### src/rtl/muldiv_pkg.sv
// ---------------------------------------------------------------------------
// muldiv_pkg
//
// Shared definitions for the multi-cycle unsigned multiply/divide unit.
//
// Contents:
//   MD_MULTU / MD_DIVU : operation select encodings driven on the 'op' port
//   md_state_t         : control state encoding (IDLE, RUN, DONE)
//   md_cnt_width()     : width of the iteration counter for a given operand
//                        width, so the counter is never hard-coded
// ---------------------------------------------------------------------------
package muldiv_pkg;

    // Operation select as seen on the op input of the unit
    localparam logic MD_MULTU = 1'b0;
    localparam logic MD_DIVU  = 1'b1;

    // Control states of the iterative unit
    typedef enum logic [1:0] {
        MD_IDLE = 2'd0,
        MD_RUN  = 2'd1,
        MD_DONE = 2'd2
    } md_state_t;

    // Counter must index iterations 0..width-1; guard the degenerate width=1
    // case so the counter is always at least one bit wide.
    function automatic int md_cnt_width(input int width);
        return (width > 1) ? $clog2(width) : 1;
    endfunction

endpackage

### src/rtl/muldiv_unit.sv
// ---------------------------------------------------------------------------
// muldiv_unit
//
// Multi-cycle unsigned MULTU / DIVU unit writing the HI/LO register pair.
// One bit is processed per clock, so every operation takes exactly WIDTH
// iterations after the start edge regardless of operand values.
//
// Ports:
//   clk    : rising-edge clock
//   reset  : asynchronous, active-low reset (asserted when 0)
//   start  : operation request, only sampled while busy=0
//   op     : MD_MULTU (0) or MD_DIVU (1)
//   a      : multiplicand / dividend
//   b      : multiplier / divisor
//   busy   : operation in progress
//   done   : one-cycle pulse, hi/lo hold the new result
//   hi     : MULTU product upper half / DIVU remainder
//   lo     : MULTU product lower half / DIVU quotient
//
// MULTU uses a shift-add accumulator {carry, P_hi, P_lo} with P_lo seeded
// with b. DIVU uses restoring division with remainder R (WIDTH+1 bits) and
// quotient Q seeded with a. Both algorithms share the same two working
// registers: work_hi holds {carry, P_hi} or R, work_lo holds P_lo or Q.
// Divide by zero needs no special case: every trial subtraction succeeds,
// giving Q = all ones and R = a.
// ---------------------------------------------------------------------------
module muldiv_unit
    import muldiv_pkg::*;
#(
    parameter int WIDTH = 32
) (
    input  logic             clk,
    input  logic             reset,
    input  logic             start,
    input  logic             op,
    input  logic [WIDTH-1:0] a,
    input  logic [WIDTH-1:0] b,
    output logic             busy,
    output logic             done,
    output logic [WIDTH-1:0] hi,
    output logic [WIDTH-1:0] lo
);

    localparam int CW = md_cnt_width(WIDTH);

    md_state_t        state;
    logic [CW-1:0]    counter;
    logic             op_q;
    logic [WIDTH-1:0] a_q;
    logic [WIDTH-1:0] b_q;
    logic [WIDTH:0]   work_hi;
    logic [WIDTH-1:0] work_lo;

    logic [WIDTH:0]   mul_sum;
    logic [WIDTH:0]   div_shift;
    logic [WIDTH:0]   div_diff;
    logic [WIDTH:0]   next_hi;
    logic [WIDTH-1:0] next_lo;
    logic             last_iter;

    // One iteration of the selected algorithm, computed from the current
    // working registers. The sequential block simply loads these values on
    // every RUN edge, and on the final edge also copies them to hi/lo.
    //
    // MULTU: conditionally add a to {carry, P_hi}, then shift the whole
    // 2W+1 bit accumulator right by one. The carry is always zero at the
    // start of an iteration because the previous shift cleared it.
    //
    // DIVU: shift the next dividend bit from Q into R, then subtract b if
    // it fits and record the quotient bit in the freed LSB of Q.
    always_comb begin
        mul_sum   = work_hi + (work_lo[0] ? {1'b0, a_q} : {(WIDTH+1){1'b0}});
        div_shift = {work_hi[WIDTH-1:0], work_lo[WIDTH-1]};
        div_diff  = div_shift - {1'b0, b_q};
        next_hi   = work_hi;
        next_lo   = work_lo;
        if (op_q == MD_MULTU) begin
            next_hi = {1'b0, mul_sum[WIDTH:1]};
            next_lo = {mul_sum[0], work_lo[WIDTH-1:1]};
        end else if (div_shift >= {1'b0, b_q}) begin
            next_hi = div_diff;
            next_lo = {work_lo[WIDTH-2:0], 1'b1};
        end else begin
            next_hi = div_shift;
            next_lo = {work_lo[WIDTH-2:0], 1'b0};
        end
    end

    // The counter value WIDTH-1 marks the edge that performs the last
    // iteration and publishes the result.
    assign last_iter = (counter == CW'(WIDTH - 1));

    // Control FSM and datapath registers. hi/lo are only written on the
    // final iteration so the previous result stays readable while a new
    // operation runs. DONE behaves like IDLE for accepting start, which
    // allows back-to-back operations without an idle bubble.
    always_ff @(posedge clk or negedge reset) begin
        if (!reset) begin
            state   <= MD_IDLE;
            busy    <= 1'b0;
            done    <= 1'b0;
            hi      <= '0;
            lo      <= '0;
            counter <= '0;
            op_q    <= MD_MULTU;
            a_q     <= '0;
            b_q     <= '0;
            work_hi <= '0;
            work_lo <= '0;
        end else begin
            case (state)
                MD_IDLE, MD_DONE: begin
                    done <= 1'b0;
                    if (start) begin
                        op_q    <= op;
                        a_q     <= a;
                        b_q     <= b;
                        work_hi <= '0;
                        work_lo <= (op == MD_DIVU) ? a : b;
                        counter <= '0;
                        busy    <= 1'b1;
                        state   <= MD_RUN;
                    end else begin
                        state <= MD_IDLE;
                    end
                end

                MD_RUN: begin
                    work_hi <= next_hi;
                    work_lo <= next_lo;
                    if (last_iter) begin
                        hi      <= next_hi[WIDTH-1:0];
                        lo      <= next_lo;
                        counter <= '0;
                        busy    <= 1'b0;
                        done    <= 1'b1;
                        state   <= MD_DONE;
                    end else begin
                        counter <= counter + 1'b1;
                    end
                end

                default: begin
                    busy  <= 1'b0;
                    done  <= 1'b0;
                    state <= MD_IDLE;
                end
            endcase
        end
    end

endmodule
### config.mk
export PLATFORM = asap7
export DESIGN_NAME = muldiv_unit
export DESIGN_NICKNAME = d
export VERILOG_FILES = /design/src/rtl/muldiv_pkg.sv /design/src/rtl/muldiv_unit.sv
export SDC_FILE = /design/constraint.sdc
export NUM_CORES = 1
export LEC_CHECK = 0
export BUFFER_PORTS_ARGS = -buffer_cell BUFx3_ASAP7_75t_R
export CAP_MARGIN = 20
export CORE_MARGIN = 1
export CORE_UTILIZATION = 30
export CORNER = TC
export DETAILED_ROUTE_END_ITERATION = 6
export SYNTH_ARGS = -nofsm -noshare
export SYNTH_HDL_FRONTEND = slang
export SYNTH_SLANG_ARGS = --single-unit
### constraint.sdc
# times in ps, capacitances in fF
create_clock -name clk -period 770 [get_ports clk]
set_input_delay 38.5 -clock clk [delete_from_list [all_inputs] [get_ports clk]]
set_output_delay 38.5 -clock clk [all_outputs]
set_load 2 [all_outputs]
==> metrics.md, run 1 <==
| Metric | Value |
|---|---|
| Area grow syn2layout | `12.9%` |
| Final non-filler cell total | `approximately 2,500` |
| F_max | `~1.7 GHz` |
| Largest stage delay on the critical path | `99 ps` |
| Simple-gate share of the synthesized area | `24.0%` |
| Final HPWL DP | `about 5200 um` |
| Crit Path Category | `reg2reg` |
| H-tree depth | `1` |
| Tightest Pin Transition | `around 250 ps` |
| Largest net degree at the start of global routing | `roughly 100` |
| Most frequent CP cell | `AND2x2` |
| Worst skew pair latency | `85 ps` |
| Cell variety after synth | `48` |
| Most common cell after layout, fill and taps aside | `AO21x1` |
| Hold Violations, Final | `0` |
| CTS root buf | `BUFx8` |
| Number of buffers created by CTS | `13` |
| Reg2reg setup slack | `roughly 180 ps` |
| CP Capture Type | `register` |
| Min-Delay Path Class | `in2reg` |
| Setup TNS | `0 ps` |
| Finished Core Util | `between 30% and 40%` |
| Skew final | `9.61 ps` |
| Chip height | `between 30 and 40 um` |
| WL/cell | `roughly 2.8 um` |
| Final Instance Area | `around 280 um2` |
| Dpl cell area | `around 260 um2` |
| Crit path DAT | `651 ps` |
| CTS tree | `done` |
| Pwr/cell area | `approximately 13,000 nW/um2` |
| Critical path's top delay family | `simple AND/OR/NAND/NOR gates` |
| RR Startpoint | `work_hi[16]$_DFFE_PN0P_` |
| DR DRC count | `0` |
| Final setup violation count | `0` |
| Initial Util | `30.3%` |
| Most frequent cells in the layout | `AO21x1, DFFASRHQNx1, TIEHIx1` |
| Max-cap viol count | `0` |
| Yosys reg bits | `roughly 200` |
| Critical Path Fanout Max | `17` |
| DP Cell Count | `about 2,400` |
| Total wire length | `slightly above 7000 um` |
| Via/cell ratio | `between 7 and 8` |
| Sequential area share after synthesis | `31.2%` |
| Fraction of layout instances using a drive strength above 1 | `between 30% and 40%` |
| Post-synthesis adder-cell area fraction | `2.20%` |
| Combinational family with the most area after synthesis | `compound AO/OA/AOI/OAI gates` |
| Post-place setup slack | `~190 ps` |
| Slew headroom | `between 20% and 30%` |
| Top_reg_cell synth | `DFFASRHQNx1` |
| Clk sinks | `around 200` |
| 1st-iter DRT viols | `approximately 460` |
| Final worst slack | `roughly 180 ps` |
| Cells after Synth | `1,942` |
| R2R cell count | `11` |
| Worst reg2reg endpoint | `hi[22]$_DFFE_PN0P_` |
| Hold Crit Start | `a[19]` |
| Max clock buf depth | `3` |
| Cell Area, Synth | `about 250 um2` |
| Via count | `around 20,000` |
| Total Nets Final | `2,340` |
| Hold path cells | `4` |
| Global placement routability congestion | `around 0.61` |
| Horiz. Die Dim | `around 30 um` |
| Tmin final | `slightly below 600 ps` |
| Total track usage | `between 8 and 9%` |
| Cell Chain, Critical Path | `INVx2 > AO22x1 > AO32x1 > AND2x2 > OR5x1 > AO211x2 > NAND2x1 > BUFx3 > OR3x1 > AND2x2 > OA222x2` |
| Fin. max-slew vios | `0` |
| Clock-pin slew on the worst setup and hold paths | `26 ps` |
| Hold EP | `a_q[19]$_DFFE_PN0P_` |
| Crit-path slowest cell | `DFFASRHQNx1` |
| Vias in the first global route | `approximately 17,000` |
| Fill count | `between 3,000 and 4,000` |
| Site Rows | `105` |
| Worst EP required | `between 800 and 900 ps` |
| Final period util | `between 70% and 80%` |
| DRT antenna net count | `0` |
| Post-synthesis xor/xnor area fraction | `under 10%` |
| Number of diodes | `0` |
| Global-route wire length before repair | `approximately 10,000 um` |
| Status | `finished clean` |
| Core ar. | `808 um2` |
| Top-Level Pins | `~130` |
| Post-CTS setup buffers | `0` |
| Max rail drop VDD | `between 2 and 3 mV` |
| Worst Path Buf+Inv | `2` |
| Syn avg cell area | `roughly 0.13 um2` |
| Syn. warnings | `1` |
| P_leak | `~200 nW` |
| Port buffer count | `about 130` |
| Die ar. | `936 um2` |
| RSZ-0062 raised after global routing | `false` |
| Startpoint Class | `register` |
| Ys async rst share | `between 90% and 100%` |
| Global route overflow | `0` |
| Compound-Gate Fraction of Synth Area | `a little over a quarter` |
| Initial DRT Pass Iterations | `4` |
==> cells by family after synthesis <==
group           count (synthesis)
fa+ha+maj                      40
compound gates                585
other cells                     1
flops                         202
simple gates                  651
buf+inv                       334
xor+xnor                      129
==> routing by layer <==
metal  track usage (%)  vias to the layer above  wire, um
M1                   -                     7142         -
M2                21.7                    11500      2760
M3                18.0                     1503      3450
M4                1.82                      138       760
M5                1.42                        0       152
M6                   0                        0         0
M7                   0                        -         0
==> state kept, by name (all words and copies together), names as in the netlist, 5 cells and up <==
name and cells:
work_hi 33, a_q 32, b_q 32, hi 32, lo 32, work_lo 32
counter 5
==> power by group <==
part	switching (W)	leakage [nW]	internal [W]
registers	0.000235	34.3	0.000539
clock network	0.000120	6.94	0.000116
logic	0.00122	155	0.00128
total	0.00157	197	0.00193
==> per-stage QoR <==
stage	hold WS (ps)	power (W)
after global routing	3.21	0.00362
after global placement	57.4	0.00322
after floorplan	17.3	0.00289
final	2.16	0.00351
after CTS	1.50	0.00348
after detailed placement	58.2	0.00323
==> worst min-delay path: cells and delay by family <==
kind | cells | cell delay (ps)
AOI/OAI and AO/OA | 1 | 17
buffers and inverters | 2 | 32
and+or+nand+nor | 1 | 15
==> worst max path at each step <==
stage | from | end | slack [ps] | cells after the start
global placement | work_hi[16]$_DFFE_PN0P_ | hi[22]$_DFFE_PN0P_ | 193 | 11
finish | work_hi[16]$_DFFE_PN0P_ | hi[22]$_DFFE_PN0P_ | 185 | 11
global route | work_hi[16]$_DFFE_PN0P_ | work_hi[23]$_DFFE_PN0P_ | 173 | 11
CTS | work_hi[16]$_DFFE_PN0P_ | work_hi[23]$_DFFE_PN0P_ | 190 | 11
floorplan | work_lo[0]$_DFFE_PN0P_ | work_hi[25]$_DFFE_PN0P_ | 94 | 18
detailed placement | work_hi[16]$_DFFE_PN0P_ | work_hi[23]$_DFFE_PN0P_ | 189 | 11
==> cells in the mapped netlist, types with 34 or more instances <==
cell type    instances  area (um2)
AO21x1             254        22.2
NAND2x1            125        10.9
OR2x2               50        4.37
INVx1              186        8.14
DFFASRHQNx1        202        76.6
AND2x2             149        13.0
NOR2x1              82        7.17
AO32x1              48        5.60
BUFx2              121        8.82
AND3x1             113        9.89
OA211x2             34        3.97
OA21x2             101        10.3
XNOR2x2            111        17.8
MAJx2               38        4.99
OR3x1               64        5.60
==> cell type report <==
cell class,count,area (um2),share of cell area [%]
Tie cell,202,8.84,3.19
Multi-Input combinational cell,1405,149,53.8
Tap cell,263,7.67,2.77
Timing Repair Buffer,255,21.5,7.79
Clock inverter,5,0.467,0.169
Sequential cell,202,76.6,27.7
Inverter,191,8.49,3.07
Clock buffer,16,4.16,1.50
==> timing repair <==
item / in CTS / in global routing
hold endpoints to repair: 117 / 4
endpoints found under the setup margin: 0 / 0
hold buffers: 97 / 4
Power figures use the tool's default switching activity.
==> run 2, diff against run 1 <==
==> constraint.sdc (replaced) <==
# times in ps, capacitances in fF
create_clock -name clk -period 490 [get_ports clk]
set_input_delay 24.5 -clock clk [delete_from_list [all_inputs] [get_ports clk]]
set_output_delay 24.5 -clock clk [all_outputs]
set_load 2 [all_outputs]
==> metrics.md, run 2 (synthesis gave the netlist of run 1 again) <==
| Metric | Value |
|---|---|
| DR DRC count | `0` |
| Clock-pin slew on the worst setup and hold paths | `about 17 ps` |
| Final period util | `102%` |
| Area grow syn2layout | `18.3%` |
| Failing checks | `negative setup slack` |
| M3 routed wirelength | `about 3400 um` |
| Via/cell ratio | `7.66` |
| M4 routed WL | `796 um` |
| Die ar. | `between 900 and 1000 um2` |
| Worst EP required | `roughly 560 ps` |
| CTS root buf | `BUFx8` |
| Crit path DAT | `around 570 ps` |
| Hold Violations, Final | `0` |
| Site Rows | `about 110` |
| Global placement routability congestion | `0.640` |
| Critical Path Fanout Max | `56` |
| Top reg by flops | `work_hi` |
| Core ar. | `a little over 800 um2` |
| Worst Path Buf+Inv | `6` |
| Max rail drop VDD | `6.09 mV` |
| Largest stage delay on the critical path | `61 ps` |
| Final HPWL DP | `about 5300 um` |
| Routed M2 length | `around 2800 um` |
| Most common cell after layout, fill and taps aside | `AO21x1` |
| H-tree depth | `1` |
| Critical path's top delay family | `compound AO/OA/AOI/OAI gates` |
| Max reg flops | `33` |
| Via count | `20,600` |
| Worst skew pair latency | `approximately 86 ps` |
| RSZ-0062 raised after global routing | `true` |
| Global-route wire length before repair | `approximately 11,000 um` |
| Final worst slack | `-7.44 ps` |
| DRT antenna net count | `0` |
| Crit Path Category | `reg2reg` |
| Max clock buf depth | `3` |
| CP Capture Type | `register` |
| Largest net degree at the start of global routing | `96` |
| Max-cap viol count | `0` |
| Vias in the first global route | `about 18,000` |
| Skew final | `between 8 and 9 ps` |
| Crit-path slowest cell | `DFFASRHQNx1` |
| Total track usage | `around 9%` |
| Most frequent cells in the layout | `AO21x1, BUFx3, DFFASRHQNx1, TIEHIx1, INVx1` |
| Cell Chain, Critical Path | `BUFx3 > BUFx6f > BUFx12f > OAI21x1 > AND4x1 > BUFx3 > BUFx3 > AO21x1 > AO21x1 > OR3x1 > AND3x1 > INVx1 > OR4x1 > OA211x2` |
| F_max | `roughly 2.0 GHz` |
| WL/cell | `around 2.7 um` |
| Number of buffers created by CTS | `14` |
| Initial DRT Pass Iterations | `4` |
| 1st-iter DRT viols | `approximately 480` |
| Top-Level Pins | `roughly 130` |
| Pwr/cell area | `19,800 nW/um2` |
| CTS tree | `done` |
| Number of diodes | `0` |
| Fin. max-slew vios | `0` |
| Global route overflow | `0` |
| Status | `finished with violations` |
| Horiz. Die Dim | `30.6 um` |
| Slew headroom | `between 10% and 20%` |
| Fill count | `roughly 3,900` |
| Startpoint Class | `register` |
| Total Nets Final | `2,489` |
| Initial Util | `between 30% and 40%` |
| Tightest Pin Transition | `approximately 260 ps` |
| Post-place setup slack | `4.88 ps` |
| Dpl cell area | `between 200 and 300 um2` |
| Final Instance Area | `290 um2` |
| Total wire length | `between 7000 and 8000 um` |
| Final setup violation count | `8` |
| P_leak | `roughly 210 nW` |
| Clk sinks | `~200` |
| Tmin final | `slightly below 500 ps` |
| Chip height | `roughly 31 um` |
| Fraction of layout instances using a drive strength above 1 | `between 40% and 50%` |
| Most frequent CP cell | `BUFx3` |
| Port buffer count | `approximately 130` |
| Min-Delay Path Class | `in2reg` |
-- run 2: changes by cell type in the layout (fill, tap and decap cells not counted), moves of 2 or more --
| cell | previous run | this run |
|---|---|---|
| BUFx10 | 0 | 2 |
| BUFx16f | 10 | 12 |
| BUFx2 | 101 | 168 |
| BUFx3 | 148 | 224 |
| BUFx6f | 4 | 10 |
| BUFx8 | 6 | 4 |
-- run 2: power breakdown --
part | leakage, nW | internal, W | switching [W]
Combinational | 170 | 0.00218 | 0.00204
Sequential | 34.3 | 0.000847 | 0.000275
Clock | 8.05 | 0.000215 | 0.000188
-- run 2: per-stage QoR --
stage                     TNS [ps]  total power, W  hold WS (ps)  utilization [%]  instances
final                        -32.4         0.00574          4.64             35.9       2689
after global routing         -69.1         0.00593         0.363             35.9       2689
after CTS                        0         0.00570          1.42             35.8       2684
after detailed placement         0         0.00523          48.1             33.6       2495
after global placement           0         0.00520          48.6             33.6       2495
after floorplan              -1815         0.00457          3.34                -       2143
-- run 2: layout make-up --
class | instances | area [um2] | area share [%]
Tie cell | 202 | 8.84 | 3.05
Clock buffer | 20 | 4.97 | 1.71
Clock inverter | 3 | 0.510 | 0.176
Multi-Input combinational cell | 1405 | 149 | 51.4
Sequential cell | 202 | 76.6 | 26.4
Tap cell | 263 | 7.67 | 2.64
Timing Repair Buffer | 403 | 33.8 | 11.6
Inverter | 191 | 8.49 | 2.93
-- run 2: worst reg2reg max path, stage delays in order (launching register included) --
cell	delay, ps
DFFASRHQNx1	61
BUFx3	25
BUFx6f	23
BUFx12f	26
OAI21x1	76
AND4x1	39
BUFx3	19
BUFx3	20
AO21x1	24
AO21x1	40
OR3x1	27
AND3x1	25
INVx1	11
OR4x1	35
OA211x2	36
-- run 2: what timing repair did --
item / 4_1_cts / 5_1_grt
pin swaps: 5 / 12
setup buffers: 1 / 5
endpoints found under the setup margin: 1 / 17
hold buffers: 165 / 0
gates resized for setup: 0 / 7
hold endpoints to repair: 173 / 0
gates cloned: 0 / 0
-- run 2: per-layer routing --
layer | global-route usage, % | up-vias | part of all wire [%]
M3 | 18.1 | 1466 | 48
M2 | 21.6 | 11600 | 39
M5 | 1.61 | 0 | 2.4
M7 | 0 | - | 0
M6 | 0 | 0 | 0
M1 | - | 7443 | -
M4 | 2.21 | 135 | 11
-- run 2: worst paths after layout --
| kind | startpoint | end | slack, ps | cells after the start |
|---|---|---|---|---|
| min in group asynchronous | reset | work_hi[19]$_DFFE_PN0P_ | 20 | 5 |
| max reg2reg | work_lo[0]$_DFFE_PN0P_ | hi[29]$_DFFE_PN0P_ | -7 | 14 |
| max | work_lo[0]$_DFFE_PN0P_ | hi[29]$_DFFE_PN0P_ | -7 | 14 |
| min | start | busy$_DFFE_PN0P_ | 5 | 2 |
| min reg2reg | hi[10]$_DFFE_PN0P_ | hi[10]$_DFFE_PN0P_ | 58 | 1 |
| max in group asynchronous | reset | hi[11]$_DFFE_PN0P_ | 333 | 6 |
==> run 3, diff against run 2 <==
--- a/config.mk
+++ b/config.mk
@@ -5,6 +5,7 @@
 export SDC_FILE = /design/constraint.sdc
 export NUM_CORES = 1
 export LEC_CHECK = 0
+export ABC_AREA = 1
 export BUFFER_PORTS_ARGS = -buffer_cell BUFx3_ASAP7_75t_R
 export CAP_MARGIN = 20
 export CORE_MARGIN = 1
==> metrics.md, run 3 <==
| Metric | Value |
|---|---|
| Cell Area, Synth | `between 200 and 300 um2` |
| Syn avg cell area | `between 0.1 and 0.15 um2` |
| Final non-filler cell total | `about 2,800` |
| Max reg flops | `33` |
| Min-Delay Path Class | `in2async` |
| Ys async rst share | `100%` |
| Slew headroom | `slightly below 40%` |
| Sequential area share after synthesis | `between 20% and 30%` |
| Vias in the first global route | `18,200` |
| Worst skew pair latency | `86 ps` |
| DRT antenna net count | `0` |
| Top reg by flops | `work_hi` |
| R2R cell count | `14` |
| CTS tree | `done` |
| DR DRC count | `0` |
| Via count | `20,000` |
| Top_reg_cell synth | `DFFASRHQNx1` |
| Crit Path Category | `reg2reg` |
| Initial DRT Pass Iterations | `4` |
| Startpoint Class | `register` |
| Yosys reg bits | `202` |
| Top-Level Pins | `134` |
| 1st-iter DRT viols | `between 300 and 400` |
| Initial Util | `between 30% and 40%` |
| Max-cap viol count | `0` |
| Global route overflow | `0` |
| Final period util | `between 90% and 100%` |
| Via/cell ratio | `7.05` |
| Largest stage delay on the critical path | `just over 70 ps` |
| Total track usage | `about 8.7%` |
| Skew final | `between 7 and 8 ps` |
| Tmin final | `450 ps` |
| P_leak | `~210 nW` |
| Most common cell after layout, fill and taps aside | `NOR2x1` |
| Setup TNS | `0 ps` |
| Max clock buf depth | `3` |
| Global-route wire length before repair | `roughly 11,000 um` |
| Cell variety after synth | `38` |
| Final setup violation count | `0` |
| Crit-path slowest cell | `DFFASRHQNx1` |
| Number of buffers created by CTS | `14` |
| Status | `finished with violations` |
| Dominant cell type by area after synthesis | `DFFASRHQNx1` |
| Total Nets Final | `2,630` |
| Hold Violations, Final | `1` |
| Tightest Pin Transition | `roughly 190 ps` |
| Worst EP required | `551 ps` |
| Fraction of layout instances using a drive strength above 1 | `27.0%` |
| DP Cell Count | `2,614` |
| Largest cells by area after synthesis | `DFFASRHQNx1, NOR2x1, AOI21x1` |
| Number of diodes | `0` |
| H-tree depth | `1` |
| Chip height | `31.2 um` |
| Most frequent cells in the layout | `NOR2x1, INVx1, NAND2x1` |
| Global placement routability congestion | `just over 0.6` |
| Critical Path Fanout Max | `23` |
| Synth top area share | `29.9%` |
| Post-synth top cells | `NOR2x1, INVx1, NAND2x1` |
| Site Rows | `107` |
| Pwr/cell area | `between 15,000 and 20,000 nW/um2` |
| Syn. warnings | `1` |
| Core ar. | `between 800 and 900 um2` |
| RSZ-0062 raised after global routing | `false` |
| Die ar. | `~1000 um2` |
| Final HPWL DP | `about 5600 um` |
| Cell Chain, Critical Path | `INVx1 > NOR2x1 > FAx1 > OAI21x1 > AOI21x1 > NAND2x1 > AOI21x1 > OAI21x1 > NAND3x2 > BUFx6f > OAI21x1 > AOI21x1 > NOR2x1 > OAI21x1` |
| Crit path DAT | `511 ps` |
| Most frequent cell after synthesis | `NOR2x1` |
| Finished Core Util | `between 30% and 40%` |
| Final hold slack | `-0.236 ps` |
| Clk sinks | `just over 200` |
| Cells after Synth | `roughly 2,100` |
| Total power | `0.00527 W` |
| Max rail drop VDD | `approximately 5.2 mV` |
| Fin. max-slew vios | `0` |
| Largest net degree at the start of global routing | `78` |
| Area grow syn2layout | `16.8%` |
| Horiz. Die Dim | `about 31 um` |
| Port buffer count | `133` |
| WL/cell | `around 2.5 um` |
| Clock-pin slew on the worst setup and hold paths | `18 ps` |
| Most frequent CP cell | `OAI21x1` |
| F_max | `about 2.2 GHz` |
| CP Capture Type | `register` |
| CTS root buf | `BUFx8` |
| Total wire length | `7120 um` |
| Failing checks | `negative hold slack` |
-- run 3: changes by cell type in the layout (fill, tap and decap cells not counted), moves of 94 or more --
cell,before,now
NOR2x1,81,285
AOI21x1,28,201
OAI21x1,28,169
NAND2x1,124,230
XNOR2x2,111,17
-- run 3: final cells by class --
class	count	area, um2
fill	4010	543
multi-input combinational	1485	158
sequential	202	76.6
timing repair buffer	364	29.7
inverter	291	13.1
tie	202	8.84
tap	268	7.81
clock buffer	17	4.65
clock inverter	7	0.787
-- run 3: repair_timing --
| action | in CTS | in global routing |
|---|---|---|
| setup buffers | 0 | 0 |
| endpoints found under the hold margin | 165 | 0 |
| hold buffers | 198 | 0 |
-- run 3: power breakdown --
group,internal [W],switching [W],leakage (nW)
registers,0.000775,0.000262,33.4
logic,0.00151,0.00232,169
clock network,0.000209,0.000196,8.25
total,0.00249,0.00278,211
-- run 3: metal layers --
layer | global-route usage, % | vias to the layer above | routed length, um
M1 | - | 7423 | -
M2 | 20.9 | 11300 | 2780
M3 | 18.3 | 1192 | 3540
M4 | 1.76 | 115 | 655
M5 | 1.26 | 0 | 146
M6 | 0 | 0 | 0
M7 | 0 | - | 0
-- run 3: cells by family after synthesis --
group | Yosys count | synth area share (%)
flops | 202 | 29.9
other cells | 1 | 0.0171
fa+ha+maj | 2 | 0.159
compound gates | 655 | 27.9
simple gates | 715 | 26.4
buf+inv | 385 | 8.54
xor+xnor | 113 | 7.08
-- run 3: worst paths after layout --
| kind | slack (ps) | from | end |
|---|---|---|---|
| max | 40 | work_lo[31]$_DFFE_PN0P_ | work_hi[28]$_DFFE_PN0P_ |
| min | -0.2 | reset | lo[7]$_DFFE_PN0P_ |
| max reg2reg | 40 | work_lo[31]$_DFFE_PN0P_ | work_hi[28]$_DFFE_PN0P_ |
| min reg2reg | 70 | lo[24]$_DFFE_PN0P_ | lo[24]$_DFFE_PN0P_ |
| max in group asynchronous | 430 | reset | hi[28]$_DFFE_PN0P_ |
| min in group clk | 5 | b[27] | work_lo[27]$_DFFE_PN0P_ |
-- run 3: through the flow --
stage / area [um2] / hold slack [ps] / setup slack (ps)
final: 299 / -0.236 / 40.3
after global routing: 299 / 0.923 / 26.8
after CTS: 299 / 0.682 / 52.4
after detailed placement: 279 / 49.2 / 49.2
after global placement: 279 / 48.9 / 56.7
after floorplan: 265 / 3.34 / 79.7
-- run 3: critical path, delay by kind of cell (launching register included) --
family | cells | cell delay [ps]
compound gates | 7 | 149
fa+ha+maj | 1 | 40
buf+inv | 2 | 60
flops | 1 | 72
simple gates | 4 | 89
